### src/rtl/fetch_unit.sv
`default_nettype none
// ============================================================================
// Module   : fetch_unit
// Purpose  : Instruction fetch stage. Issues in-order, credit-limited
//            requests to instruction memory at sequential PCs, buffers the
//            returned words in a small FIFO and presents the head entry to
//            decode. A redirect flushes the buffer and arranges for the
//            responses still in flight to be discarded.
// Ports    : clk, rst_n            - clock, async active-low reset
//            IMEM_req_*            - request channel (valid/ready, address)
//            IMEM_rsp_*            - in-order response channel, no backpressure
//            DFO_*                 - {instr, pc, pc+4, valid} to decode
//            CFI_PC_stall          - decode holding the current head
//            CFI_PC_redirect/target- back-end redirect of the fetch stream
// Revision : 1.0 - initial release
// ============================================================================
module fetch_unit #(
   parameter int                    W_AA_INSTR = 32,
   parameter int                    W_AD_INSTR = 32,
   parameter logic [W_AA_INSTR-1:0] RESET_VEC  = 32'h0000_0000,
   parameter int                    FIFO_DEPTH = 2,
   parameter logic [W_AD_INSTR-1:0] NOP_INSTR  = 32'h0000_0013
) (
   input  logic                  clk,
   input  logic                  rst_n,
   output logic                  IMEM_req_valid,
   output logic [W_AA_INSTR-1:0] IMEM_req_addr,
   input  logic                  IMEM_req_ready,
   input  logic                  IMEM_rsp_valid,
   input  logic [W_AD_INSTR-1:0] IMEM_rsp_data,
   output logic [W_AD_INSTR-1:0] DFO_AD_instr,
   output logic [W_AA_INSTR-1:0] DFO_AA_pc,
   output logic [W_AA_INSTR-1:0] DFO_AA_spec,
   output logic                  DFO_PV_instr,
   input  logic                  CFI_PC_stall,
   input  logic                  CFI_PC_redirect,
   input  logic [W_AA_INSTR-1:0] CFI_AA_target
);

   localparam int                    PW      = $clog2(FIFO_DEPTH);
   localparam int                    CW      = PW + 1;
   localparam logic [CW-1:0]         DEPTH_C = CW'(FIFO_DEPTH);
   localparam logic [CW:0]           DEPTH_S = (CW+1)'(FIFO_DEPTH);
   localparam logic [CW-1:0]         CNT_ONE = CW'(1);
   localparam logic [PW-1:0]         PTR_ONE = PW'(1);
   localparam logic [W_AA_INSTR-1:0] PC_STEP = W_AA_INSTR'(4);

   // ---------------------------------------------------------------------
   // State
   // ---------------------------------------------------------------------
   logic [W_AA_INSTR-1:0] pc_q, pc_d;
   logic [CW-1:0]         out_cnt_q, out_cnt_d;     // requests accepted, not yet answered
   logic [CW-1:0]         drop_cnt_q, drop_cnt_d;   // stale responses still to discard
   logic [CW-1:0]         fifo_cnt_q, fifo_cnt_d;
   logic [PW-1:0]         rd_ptr_q, rd_ptr_d;
   logic [PW-1:0]         wr_ptr_q, wr_ptr_d;
   logic [PW-1:0]         aq_rd_ptr_q, aq_rd_ptr_d;
   logic [PW-1:0]         aq_wr_ptr_q, aq_wr_ptr_d;
   logic [W_AD_INSTR-1:0] fifo_data_q [FIFO_DEPTH];
   logic [W_AD_INSTR-1:0] fifo_data_d [FIFO_DEPTH];
   logic [W_AA_INSTR-1:0] fifo_pc_q   [FIFO_DEPTH];
   logic [W_AA_INSTR-1:0] fifo_pc_d   [FIFO_DEPTH];
   // Address of every accepted request, in issue order; one entry is
   // retired per response (stale or not), so it always holds exactly
   // out_cnt_q entries and its head is the address of the next response.
   logic [W_AA_INSTR-1:0] aq_addr_q   [FIFO_DEPTH];
   logic [W_AA_INSTR-1:0] aq_addr_d   [FIFO_DEPTH];

   // ---------------------------------------------------------------------
   // Handshake decode
   // ---------------------------------------------------------------------
   logic [CW:0] credit_sum;
   logic        req_fire;
   logic        rsp_drop;
   logic        push;
   logic        pop;
   logic        head_valid;

   assign credit_sum     = {1'b0, out_cnt_q} + {1'b0, fifo_cnt_q};
   // rst_n gates the request so the port reads idle while reset is held.
   assign IMEM_req_valid = rst_n && !CFI_PC_redirect && (credit_sum < DEPTH_S);
   assign IMEM_req_addr  = pc_q;
   assign req_fire       = IMEM_req_valid && IMEM_req_ready;

   // A response landing in the redirect cycle belongs to the old stream.
   assign rsp_drop   = IMEM_rsp_valid && (CFI_PC_redirect || (drop_cnt_q != '0));
   assign push       = IMEM_rsp_valid && !rsp_drop;
   assign head_valid = (fifo_cnt_q != '0);
   assign pop        = head_valid && !CFI_PC_stall && !CFI_PC_redirect;

   // ---------------------------------------------------------------------
   // Decode-facing outputs, straight from the FIFO head registers
   // ---------------------------------------------------------------------
   assign DFO_PV_instr = head_valid;
   assign DFO_AD_instr = head_valid ? fifo_data_q[rd_ptr_q] : NOP_INSTR;
   assign DFO_AA_pc    = head_valid ? fifo_pc_q[rd_ptr_q] : '0;
   assign DFO_AA_spec  = head_valid ? (fifo_pc_q[rd_ptr_q] + PC_STEP) : '0;

   // Redirect targets are forced word-aligned, so the low bits are ignored.
   logic unused_tgt_lsbs;
   assign unused_tgt_lsbs = ^CFI_AA_target[1:0];

   // ---------------------------------------------------------------------
   // Next-state logic
   // ---------------------------------------------------------------------
   always_comb begin
      pc_d        = pc_q;
      drop_cnt_d  = drop_cnt_q;
      fifo_cnt_d  = fifo_cnt_q;
      rd_ptr_d    = rd_ptr_q;
      wr_ptr_d    = wr_ptr_q;
      aq_rd_ptr_d = aq_rd_ptr_q;
      aq_wr_ptr_d = aq_wr_ptr_q;
      fifo_data_d = fifo_data_q;
      fifo_pc_d   = fifo_pc_q;
      aq_addr_d   = aq_addr_q;

      out_cnt_d = out_cnt_q + (req_fire ? CNT_ONE : '0)
                            - (IMEM_rsp_valid ? CNT_ONE : '0);

      if (req_fire) begin
         aq_addr_d[aq_wr_ptr_q] = pc_q;
         aq_wr_ptr_d            = aq_wr_ptr_q + PTR_ONE;
         pc_d                   = pc_q + PC_STEP;
      end

      if (IMEM_rsp_valid) begin
         aq_rd_ptr_d = aq_rd_ptr_q + PTR_ONE;
      end

      if (CFI_PC_redirect) begin
         // Every request still outstanding after this cycle is stale.
         pc_d       = {CFI_AA_target[W_AA_INSTR-1:2], 2'b00};
         drop_cnt_d = out_cnt_d;
         fifo_cnt_d = '0;
         rd_ptr_d   = '0;
         wr_ptr_d   = '0;
      end else begin
         if (IMEM_rsp_valid && (drop_cnt_q != '0)) begin
            drop_cnt_d = drop_cnt_q - CNT_ONE;
         end
         if (push) begin
            fifo_data_d[wr_ptr_q] = IMEM_rsp_data;
            fifo_pc_d[wr_ptr_q]   = aq_addr_q[aq_rd_ptr_q];
            wr_ptr_d              = wr_ptr_q + PTR_ONE;
         end
         if (pop) begin
            rd_ptr_d = rd_ptr_q + PTR_ONE;
         end
         case ({push, pop})
            2'b10:   fifo_cnt_d = fifo_cnt_q + CNT_ONE;
            2'b01:   fifo_cnt_d = fifo_cnt_q - CNT_ONE;
            default: fifo_cnt_d = fifo_cnt_q;
         endcase
      end
   end

   // ---------------------------------------------------------------------
   // Registers
   // ---------------------------------------------------------------------
   always_ff @(posedge clk or negedge rst_n) begin
      if (!rst_n) begin
         pc_q        <= RESET_VEC;
         out_cnt_q   <= '0;
         drop_cnt_q  <= '0;
         fifo_cnt_q  <= '0;
         rd_ptr_q    <= '0;
         wr_ptr_q    <= '0;
         aq_rd_ptr_q <= '0;
         aq_wr_ptr_q <= '0;
         for (int i = 0; i < FIFO_DEPTH; i++) begin
            fifo_data_q[i] <= '0;
            fifo_pc_q[i]   <= '0;
            aq_addr_q[i]   <= '0;
         end
      end else begin
         pc_q        <= pc_d;
         out_cnt_q   <= out_cnt_d;
         drop_cnt_q  <= drop_cnt_d;
         fifo_cnt_q  <= fifo_cnt_d;
         rd_ptr_q    <= rd_ptr_d;
         wr_ptr_q    <= wr_ptr_d;
         aq_rd_ptr_q <= aq_rd_ptr_d;
         aq_wr_ptr_q <= aq_wr_ptr_d;
         fifo_data_q <= fifo_data_d;
         fifo_pc_q   <= fifo_pc_d;
         aq_addr_q   <= aq_addr_d;
      end
   end

   // ---------------------------------------------------------------------
   // Invariants
   // ---------------------------------------------------------------------
   a_no_overflow : assert property (@(posedge clk) disable iff (!rst_n)
      !(push && (fifo_cnt_q == DEPTH_C)));
   a_no_spurious_rsp : assert property (@(posedge clk) disable iff (!rst_n)
      !(IMEM_rsp_valid && (out_cnt_q == '0)));
   a_out_cap : assert property (@(posedge clk) disable iff (!rst_n)
      out_cnt_q <= DEPTH_C);
   a_drop_cap : assert property (@(posedge clk) disable iff (!rst_n)
      drop_cnt_q <= out_cnt_q);
   a_addr_aligned : assert property (@(posedge clk) disable iff (!rst_n)
      IMEM_req_addr[1:0] == 2'b00);

endmodule
`default_nettype wire
### config.mk
export PLATFORM = ihp-sg13g2
export DESIGN_NAME = fetch_unit
export DESIGN_NICKNAME = d
export VERILOG_FILES = /design/src/rtl/fetch_unit.sv
export SDC_FILE = /design/constraint.sdc
export NUM_CORES = 1
export LEC_CHECK = 0
export ABC_AREA = 1
export BUFFER_PORTS_ARGS = -buffer_cell sg13g2_buf_2
export CORE_ASPECT_RATIO = 0.5
export CORE_MARGIN = 17
export CORE_UTILIZATION = 55
export DETAILED_ROUTE_END_ITERATION = 7
export PLACE_DENSITY = 0.9
export SLEW_MARGIN = 20
export SYNTH_ARGS = -nofsm -noshare
export SYNTH_HDL_FRONTEND = slang
export SYNTH_SLANG_ARGS = --single-unit
### constraint.sdc
create_clock -name clk -period 2.8 [get_ports clk]
set_clock_uncertainty 0.2 [all_clocks]
set_input_delay 0.14 -clock clk [delete_from_list [all_inputs] [get_ports clk]]
set_output_delay 0.14 -clock clk [all_outputs]
set_load 0.05 [all_outputs]
; After elaboration in Yosys (flattened, before gate mapping)
; Cells that the tools add are included.
[word_totals]
ff_bits = 234
wordCells = 93
output_inout_bits = 130
in_bits = 70
[op_classes]
n_lt_le_gt_ge = 7
reduce_logical = 22
bitwise_logic = 5
n_mux = 31
n_eq_ne = 2
add_sub_neg = 12
[ops]
columns = cell, n
row1 = $mux 32, 16
row2 = $bwmux 64, 3
row3 = $add 32x3->32 const B, 2
row4 = $demux 32 s1, 2
row5 = $reduce_bool 2->1, 6
row6 = $logic_and 1x1->1, 10
row7 = $ge 2x2->1 const B, 4
row8 = $not 1->2, 4
row9 = $mux 1, 6
row10 = $mux 2, 3
row11 = $add 1x1->1 const B, 4
row12 = $lt 2x1->1 const B, 2
row13 = $pmux 2 s2, 1
row14 = $sub 2x1->2 const B, 2
row15 = $add 2x2->3, 1
row16 = $logic_not 1->1, 3
row17 = $lt 3x2->1 const B, 1
row18 = $reduce_bool 3->1, 1
row19 = $add 2x1->2, 1
row20 = $add 2x1->2 const B, 1
row21 = $eq 2x1->1 const B, 1
row22 = $eq 2x2->1 const B, 1
row23 = $reduce_and 2->1, 1
row24 = $sub 2x1->2, 1
row25 = other kinds (2), 2

; Longest topological paths before layout
; Gate-level depths: netlist of the first run.
[depth]
depth_word = 8
ltp_mapped = 22
depth_no_buf = 21

; Worst setup path after synthesis of the first run
; No wires, ideal clock.
[synth_path]
path_kind = register to output
startpoint = register rd_ptr_q
endpoint = output DFO_AA_spec[25]
arrival_time_ps = 2586
path_slack_ps = -126
path_stages_with_launch = 23
path_buffers = 2
required_time_ps = 2460
path_cell_list = dfrbpq_1 > buf_16 > buf_16 > o21ai_1 > nand2_2 > nor2_2 > nand2_2 > nor2_2 > nand3_1 > nor2_2 > nand2_2 > nor2_2 > nand3_1 > nor2_2 > nand2_2 > nor2_2 > nand3_1 > nor3_2 > nand2_1 > nor3_1 > and2_1 > nor2_1 > nor3_1
[synth_via]
elab_chain_cells = 6
[synth_lines]
columns = item, line
row1 = "start, declared", 55  ; logic [PW-1:0] rd_ptr_q, rd_ptr_d;
row2 = "start signal, assigned", 181  ; rd_ptr_q <= rd_ptr_d;
row3 = $not 1->2 (implied by the code), 97  ; assign DFO_AA_spec = head_valid ? (fifo_pc_q[rd_ptr_q] + PC_STEP) : '0;
row4 = $mux 32 (implied by the code) (3 in a row), 97
row5 = $add 32x3->32, 97
row6 = $mux 32, 97
row7 = "end, declared", 33  ; output logic [W_AA_INSTR-1:0] DFO_AA_spec,
; Every way passes these cells. The select of a mux whose other input is x is not followed.

; Worst setup path after layout of the first run
[layout_path]
startpoint = register rd_ptr_q
endpoint = output DFO_AA_spec[14]
; Same word-level chain as after synthesis.

==> results of run 1 <==
flip-flops by register name (all words and copies together) (netlist names):
signal and flops:
fifo_data_q 64, aq_addr_q 60, drop_cnt_q 2, wr_ptr_q 1, fifo_cnt_q 2, IMEM_req_addr 30, out_cnt_q 2, rd_ptr_q 1
fifo_pc_q 60, aq_wr_ptr_q 1, aq_rd_ptr_q 1
power by group:
part	internal, uW	total (uW)	switching, uW
registers	5880	6370	494
logic	1730	5490	3760
clock network	1580	2540	967
total	9190	14400	5220
per-layer routing:
metal	vias up	wire length [um]	GRT usage (%)
Metal1	5295	-	-
Metal2	5959	29100	37.5
Metal3	1379	22600	17.2
Metal4	40	10300	3.12
Metal5	-	245	0.0330
through the flow:
stage               util, %  worst slack (ps)  cell area (um2)
finish                 72.8              -867            26100
floorplan                 -             -72.1            20300
CTS                    71.5              -322            25600
global route           72.8             -1010            26100
detailed placement     62.1              -285            22300
global placement       62.1              -138            22300
layout by cell type, fill, tap and decap left out, drive strengths merged, types with 3 or more instances in the layout:
cell         count
dlygate4sd3     67
tielo            6
a22oi           25
a21oi           65
o21ai          209
dfrbpq         224
xor2             3
inv            162
nand2b           7
and2            16
xnor2           12
nand4            7
nor2            93
nand3           37
buf            497
mux2            61
nand2          235
nor3            32
cell type report:
class | count | area, um2
Clock buffer | 33 | 1390
Fill cell | 1219 | 9740
Inverter | 162 | 894
Multi-Input combinational cell | 805 | 7630
Sequential cell | 224 | 11000
Tie cell | 6 | 43.5
Timing Repair Buffer | 531 | 5140
critical path, delay by kind of cell (launching register included):
| kind | cells | cell delay (ps) |
|---|---|---|
| buffers and inverters | 22 | 1790 |
| DFF | 1 | 220 |
| AOI/OAI and AO/OA | 1 | 110 |
| and+or+nand+nor | 9 | 910 |
worst max path at each step:
stage,startpoint,end,slack (ps),cells after the start
floorplan,rd_ptr_q$_DFFE_PN0P_,DFO_AA_spec[29],-70,21
global placement,rd_ptr_q$_DFFE_PN0P_,DFO_AA_spec[28],-140,20
detailed placement,rd_ptr_q$_DFFE_PN0P_,DFO_AA_spec[28],-280,20
CTS,fifo_pc_q[35]$_DFFE_PN0P_,DFO_AA_spec[28],-320,24
global route,rd_ptr_q$_DFFE_PN0P_,DFO_AA_spec[14],-1010,32
finish,rd_ptr_q$_DFFE_PN0P_,DFO_AA_spec[14],-870,32
repair_timing:
| action | 4_1_cts | 5_1_grt |
|---|---|---|
| gates cloned | 0 | 0 |
| hold buffers | 67 | 0 |
| setup buffers | 85 | 80 |
| resized for setup | 39 | 46 |
| pin swaps | 15 | 30 |
| setup endpoints to repair | 19 | 29 |
| hold endpoints to repair | 103 | 0 |
cells by family (layout without fill, tap and decap cells):
logic type	Yosys count	after routing	synth area share, %
muxes	61	61	5.48
buffers and inverters	255	726	8.51
and+or+nand+nor	428	428	16.8
AOI/OAI and AO/OA	301	301	13.8
DFF	224	224	54.3
xor gates and xnor gates	15	15	1.08
other	1	6	0.0359
==> impl_metrics.ini, run 1 <==
[worst_setup_path]
r2r_start = IMEM_req_addr[2]$_DFFE_PN0P_
worstSetupPathType = flip-flop to output pin
worstPathArrival_ps = 3330
critPathCaptureType = output pin
crit_fanout = 7
timing.rr.end = IMEM_req_addr[29]$_DFFE_PN0P_
r2r_slack_ps = -70
slowest_delay_ps = 220
reg2reg_depth = 16
critPathMostFrequentCell = buf_1
critPathLaunchType = flip-flop
required_ps = 2460
critPathSlowestCell = dfrbpq_2

[route]
drt_iter0_drc = 1190
vias_per_cell = 7.20
ant_nets = 0
routedWlPerCell_um = 35.3
routed_wl_um = 62200
drc_errors = 0
drt-pass1-iter-count = 5
num_vias = 12673

[timing]
rsz0062_at_grt = yes
fin_crit_ps = 3670
fmax_mhz = 273
timing.slew.headroom_pct = 83.5
fanout_violations = 0
post-route-period-util_pct = 131
worstMarginPinSlew_ps = 415
holdWs_ps = 70.3
worst_slack_ps = -867
hold_violations = 0
setup_tns_ps = -11070
slew_violations = 0
setup_viol = 20

[die]
die_w_um = 305
tap_cells = 0
fp-row-count = 35
pin_count = 200
die_area_mm2 = 0.0517
fp.dieH_um = 170
initial_core_util_pct = 56.4
core_mm2 = 0.0358

[clock_tree]
cts.sinks = 224
cts_tree = done
cts-root-buf = buf_8
clkTransAtPathRegs_ps = 30
htree_levels = 2
clock_path_buffers = 3
clk_latency_ps = 300
numCtsBuffers = 33

[synthesis]
synthCells = 1285
synth_common_cells = 230 x nand2_1, 224 x dfrbpq_1, 209 x o21ai_1, 161 x inv_1, 86 x nor2_1
ys_dominant_reg_cell = dfrbpq_1
synth.most_common_cell = nand2_1
synthDominantCellAreaShare_pct = 54.3
synth.distinct_cells = 27
yosys_warnings = 1
synth-seq-cells = 224
syn_area_per_cell_um2 = 15.7
synth.area.top_cells = dfrbpq_1 54%, o21ai_1 9.4%, nand2_1 8.3%, mux2_1 5.5%, inv_1 4.3%
synth-seq-area-share_pct = 54.3
synth_top_cell_by_area = dfrbpq_1
syn_area_mm2 = 0.0202

[grt]
grt-ovfl-total = 0
antenna_found_initial = 0
grt_pass1_wl_um = 84800
grt_pass1_vias = 11234
grt_start_max_net_pins = 9
track_usage_pct = 13.8

[power_and_ir_drop]
leakagePower_uw = 0.883
power.density_mw_per_mm2 = 552
finalPower_uw = 14400
peakVddDrop_mv = 8.07

[placed_design]
port_buffers = 191
gp_congestion = 0.506
dp_cells = 1540
dp_hpwl_um = 33100

[cells_and_area]
diodes = 0
fin_nets = 1833
syn2layout_area_growth_pct = 29.1
final_cells = 1761
drive_above_1_share_pct = 16.9

[outcome]
violations = setup timing
status = finished with violations

[flow_run]
maxCapViolations = 0

[worst_hold_path]
min_path_type = primary input to asynchronous set/reset pin
No activity file was read; power rests on OpenSTA's default activity.
==> inputs of run 2 (changes only) <==
==> constraint.sdc (replaced) <==
create_clock -name clk -period 2.8 [get_ports clk]
set_clock_uncertainty 0.2 [all_clocks]
set_input_delay 0.14 -clock clk [delete_from_list [all_inputs] [get_ports clk]]
set_output_delay 0.14 -clock clk [all_outputs]
set_load 0.005 [all_outputs]
==> impl_metrics.ini, run 2 (synthesis gave the netlist of run 1 again) <==
[route]
routed_wl_um = 61600
drt-pass1-iter-count = 5
vias_per_cell = 7.22
routedWlPerCell_um = 35.6
num_vias = 12497
wl_metal4_um = 10800
drt-metal2-wl_um = 28700
wl_metal3_um = 21900
drc_errors = 0
drt_iter0_drc = 1221
ant_nets = 0

[worst_setup_path]
required_ps = 2460
worstPathArrival_ps = 2880
critPathCaptureType = output pin
critPathSlowestCell = dfrbpq_1
cp.buffers_inverters = 6
slowest_delay_ps = 180
cp_top_family = simple AND/OR/NAND/NOR gates
critPathMostFrequentCell = nor2_2
critPathLaunchType = flip-flop
worstSetupPathType = flip-flop to output pin
crit_fanout = 2

[timing]
fin_crit_ps = 3220
slew_violations = 0
timing.slew.headroom_pct = 81.1
setup_viol = 17
worstMarginPinSlew_ps = 473
rsz0062_at_grt = yes
fanout_violations = 0
setup_tns_ps = -3840
post-route-period-util_pct = 115
holdWs_ps = 86.0
hold_violations = 0
worst_slack_ps = -424
fmax_mhz = 310

[placed_design]
post_dp_cell_area_mm2 = 0.0222
gp_congestion = 0.493
dp_hpwl_um = 33200
port_buffers = 191
dp_slack_ps = -238

[clock_tree]
htree_levels = 2
cts-root-buf = buf_8
clkTransAtPathRegs_ps = 30
numCtsBuffers = 33
cts_tree = done
clk_latency_ps = 320
clock_path_buffers = 3
cts.sinks = 224

[grt]
track_usage_pct = 14.0
grt_pass1_wl_um = 86100
antenna_found_initial = 0
grt-ovfl-total = 0
grt_pass1_vias = 11454
grt_start_max_net_pins = 9

[cells_and_area]
fin_util_pct = 71.6
fin_area_mm2 = 0.0256
syn2layout_area_growth_pct = 26.9
diodes = 0
drive_above_1_share_pct = 17.2
fin_nets = 1802
largest_reg_flops = 64
top_regs = fifo_data_q: 64 flops, aq_addr_q: 60 flops, fifo_pc_q: 60 flops
largest-register = fifo_data_q
final_common_cell = nand2_1
final_cell_mix = 227 x nand2_1, 222 x buf_1, 220 x dfrbpq_1

[outcome]
status = finished with violations
violations = setup timing

[die]
core_mm2 = 0.0358
die_w_um = 305
initial_core_util_pct = 56.4
pin_count = 200
fp.dieH_um = 170
die_area_mm2 = 0.0517
tap_cells = 0
fp-row-count = 35

[power_and_ir_drop]
leakagePower_uw = 0.903
power.density_mw_per_mm2 = 497
peakVddDrop_mv = 11.8

[worst_hold_path]
min_path_type = primary input to flip-flop

[flow_run]
maxCapViolations = 0
run 2: cell count changes in the layout (fill, tap and decap cells not counted), sizes merged:
cell / change
buf: -30
dlygate4sd3: -1
run 2: final timing paths:
kind                       slack [ps]                         start                       endpoint  cells after the start
setup / recovery                 -420     fifo_pc_q[34]$_DFFE_PN0P_                DFO_AA_spec[28]                     25
hold / removal                     90               CFI_PC_redirect      fifo_cnt_q[1]$_DFFE_PN0P_                      4
setup reg to reg                  -50  IMEM_req_addr[5]$_DFFE_PN0P_  IMEM_req_addr[14]$_DFFE_PN0P_                     25
hold reg to reg                    90   fifo_data_q[49]$_DFFE_PN0P_    fifo_data_q[49]$_DFFE_PN0P_                      2
max in group asynchronous         510                         rst_n      aq_addr_q[46]$_DFFE_PN0P_                      8
min in group asynchronous         280                         rst_n      fifo_pc_q[62]$_DFFE_PN0P_                      2
run 2: per-layer routing:
layer   vias to the layer above  global-route usage, %  share of wire, %
Metal4                       47                   2.88                17
Metal5                        -                      0              0.39
Metal2                     5878                   38.5                47
Metal3                     1333                   17.3                36
Metal1                     5239                      -                 -
run 2: cell type report:
| type | instances | area, um2 |
|---|---|---|
| sequential | 224 | 11000 |
| fill | 1241 | 10200 |
| multi-input combinational | 805 | 7630 |
| timing repair buffer | 500 | 4700 |
| clock buffer | 33 | 1390 |
| inverter | 162 | 905 |
| tie | 6 | 43.5 |
run 2: worst reg2reg max path: stages, from the launching register on:
cell,delay (ps)
dfrbpq_1,230
inv_1,130
nor3_2,160
nand4_1,220
nor3_2,190
buf_1,110
buf_1,70
buf_1,60
buf_1,60
buf_1,60
buf_1,70
buf_1,60
buf_1,70
buf_1,70
buf_1,70
buf_1,60
buf_1,60
buf_1,80
buf_1,70
buf_1,70
buf_1,60
buf_1,90
nand3_1,120
nand2_1,60
nand3_1,110
nand2_1,90
run 2: per-stage QoR:
stage          power [uW]  std cells
2_1_floorplan        8100       1290
3_3_place_gp         9270       1537
3_5_place_dp         9480       1537
4_1_cts             12200       1743
5_1_grt             13200       1730
6_report            12700       1730
run 2: repair_timing:
item / 4_1_cts / 5_1_grt
pin swaps: 20 / 33
endpoints found under the hold margin: 101 / 0
gates cloned: 0 / 0
setup buffers: 109 / 37
hold buffers: 66 / 0
resized for setup: 20 / 38
endpoints found under the setup margin: 19 / 36
run 2: power by group:
group	internal, uW	switching, uW	total [uW]
clock network	1580	980	2560
registers	5880	519	6400
logic	1480	2310	3790
total	8940	3800	12700
==> inputs of run 3 (changes only) <==
--- a/config.mk
+++ b/config.mk
@@ -9,9 +9,9 @@
 export BUFFER_PORTS_ARGS = -buffer_cell sg13g2_buf_2
 export CORE_ASPECT_RATIO = 0.5
 export CORE_MARGIN = 17
-export CORE_UTILIZATION = 55
+export CORE_UTILIZATION = 40
 export DETAILED_ROUTE_END_ITERATION = 7
-export PLACE_DENSITY = 0.9
+export PLACE_DENSITY = 0.59
 export SLEW_MARGIN = 20
 export SYNTH_ARGS = -nofsm -noshare
 export SYNTH_HDL_FRONTEND = slang
==> impl_metrics.ini, run 3 (synthesis gave the netlist of run 1 again) <==
[cells_and_area]
diodes = 0
syn2layout_area_growth_pct = 25.6
fin_nets = 1770
final_common_cell = nand2_1
final_cell_mix = 226 x nand2_1, 220 x dfrbpq_1, 209 x o21ai_1
fill_cells = 2836
top_regs = fifo_data_q: 64 flops, aq_addr_q: 60 flops, fifo_pc_q: 60 flops
largest_reg_flops = 64
largest-register = fifo_data_q
fin_util_pct = 51.6
drive_above_1_share_pct = 16.3
fin_area_mm2 = 0.0254

[die]
die_w_um = 352
pin_count = 200
tap_cells = 0
fp.dieH_um = 193
fp-row-count = 41
die_area_mm2 = 0.0679
core_mm2 = 0.0492
initial_core_util_pct = 41.1

[worst_setup_path]
critPathLaunchType = flip-flop
critPathCaptureType = output pin
worstSetupPathType = flip-flop to output pin
required_ps = 2460
reg2reg_depth = 15
worstPathArrival_ps = 2620
crit_fanout = 7

[timing]
fin_crit_ps = 2960
worstMarginPinSlew_ps = 450
holdWs_ps = 86.2
setup_viol = 9
fanout_violations = 0
worst_slack_ps = -159
fmax_mhz = 338
slew_violations = 0
setup_tns_ps = -1000
timing.slew.headroom_pct = 82.0
post-route-period-util_pct = 106
hold_violations = 0
rsz0062_at_grt = yes

[clock_tree]
cts.sinks = 224
numCtsBuffers = 33
cts-root-buf = buf_16
htree_levels = 2
clkTransAtPathRegs_ps = 20
cts_tree = done
clk_latency_ps = 250
clock_path_buffers = 3

[route]
drt-pass1-iter-count = 4
ant_nets = 0
routedWlPerCell_um = 26.0
num_vias = 9687
drt_iter0_drc = 420
wl_metal3_um = 19300
vias_per_cell = 5.70
routed_wl_um = 44200
wl_metal4_um = 899
drc_errors = 0
drt-metal2-wl_um = 24000

[placed_design]
port_buffers = 191
gp_congestion = 0.493
post_dp_cell_area_mm2 = 0.0223
dp_hpwl_um = 33500

[grt]
track_usage_pct = 8.25
grt_start_max_net_pins = 9
grt_pass1_wl_um = 67500
antenna_found_initial = 0
grt-ovfl-total = 0
grt_pass1_vias = 10100

[worst_hold_path]
min_delay_path_depth = 2
min_path_type = flip-flop to flip-flop

[power_and_ir_drop]
leakagePower_uw = 1.64
finalPower_uw = 12200
power.density_mw_per_mm2 = 480
peakVddDrop_mv = 9.74

[outcome]
status = finished with violations
violations = setup timing

[flow_run]
maxCapViolations = 0
run 3: changes by cell type in the layout (fill, tap and decap cells not counted), sizes merged:
| cell | change |
|---|---|
| buf | -32 |
run 3: what timing repair did:
action | CTS | global route
pin swaps | 10 | 23
hold buffers | 66 | 0
endpoints found under the setup margin | 15 | 26
gates resized for setup | 7 | 19
setup buffers | 32 | 22
hold endpoints to repair | 103 | 0
run 3: critical path, stage by stage, from the launching register on:
cell and delay, ps:
dfrbpq_2 230, o21ai_1 190, nand2_2 90, nor2_2 90, nand2_2 70, nor2_2 70
nand3_1 130, nor2_2 80, buf_1 90, nand2_2 50, nor2_2 60, nand3_1 110
nor2_2 90, nand2_2 60, nor2_2 70, nand3_1 80, buf_4 110, nor3_2 80
nand4_1 110, buf_2 120, nor2_2 110, inv_1 50, o21ai_1 90, nand2_1 60
buf_2 80
run 3: cell type report:
type,count,area (um2),area share (%)
inverter,162,885,3.49
multi-input combinational,805,7570,29.9
tie,6,43.5,0.172
timing repair buffer,468,4390,17.3
sequential,224,11000,43.3
clock buffer,33,1500,5.90
run 3: path summary, 6_finish.rpt:
path	start	to	slack [ps]
max reg2reg	IMEM_req_addr[2]$_DFFE_PN0P_	IMEM_req_addr[31]$_DFFE_PN0P_	120
max in group asynchronous	rst_n	fifo_data_q[30]$_DFFE_PN0P_	830
min	aq_addr_q[30]$_DFFE_PN0P_	aq_addr_q[30]$_DFFE_PN0P_	90
min reg2reg	aq_addr_q[30]$_DFFE_PN0P_	aq_addr_q[30]$_DFFE_PN0P_	90
min in group asynchronous	rst_n	IMEM_req_addr[16]$_DFFE_PN0P_	350
max	rd_ptr_q$_DFFE_PN0P_	DFO_AA_spec[28]	-160
run 3: power breakdown:
part	internal [uW]	switching (uW)
combinational	1450	1830
sequential	5880	372
clock	1710	937
run 3: per-stage QoR:
step	instances	setup slack, ps
6_report	1698	-159
5_1_grt	1698	-446
4_1_cts	1682	-58.5
3_5_place_dp	1551	-50.1
3_3_place_gp	1551	52.7
2_1_floorplan	1290	214
run 3: routing by layer:
metal | GRT usage (%) | share of wire (%)
Metal3 | 13.5 | 44
Metal5 | 0 | 0.0045
Metal2 | 20.2 | 54
Metal4 | 0.134 | 2.0
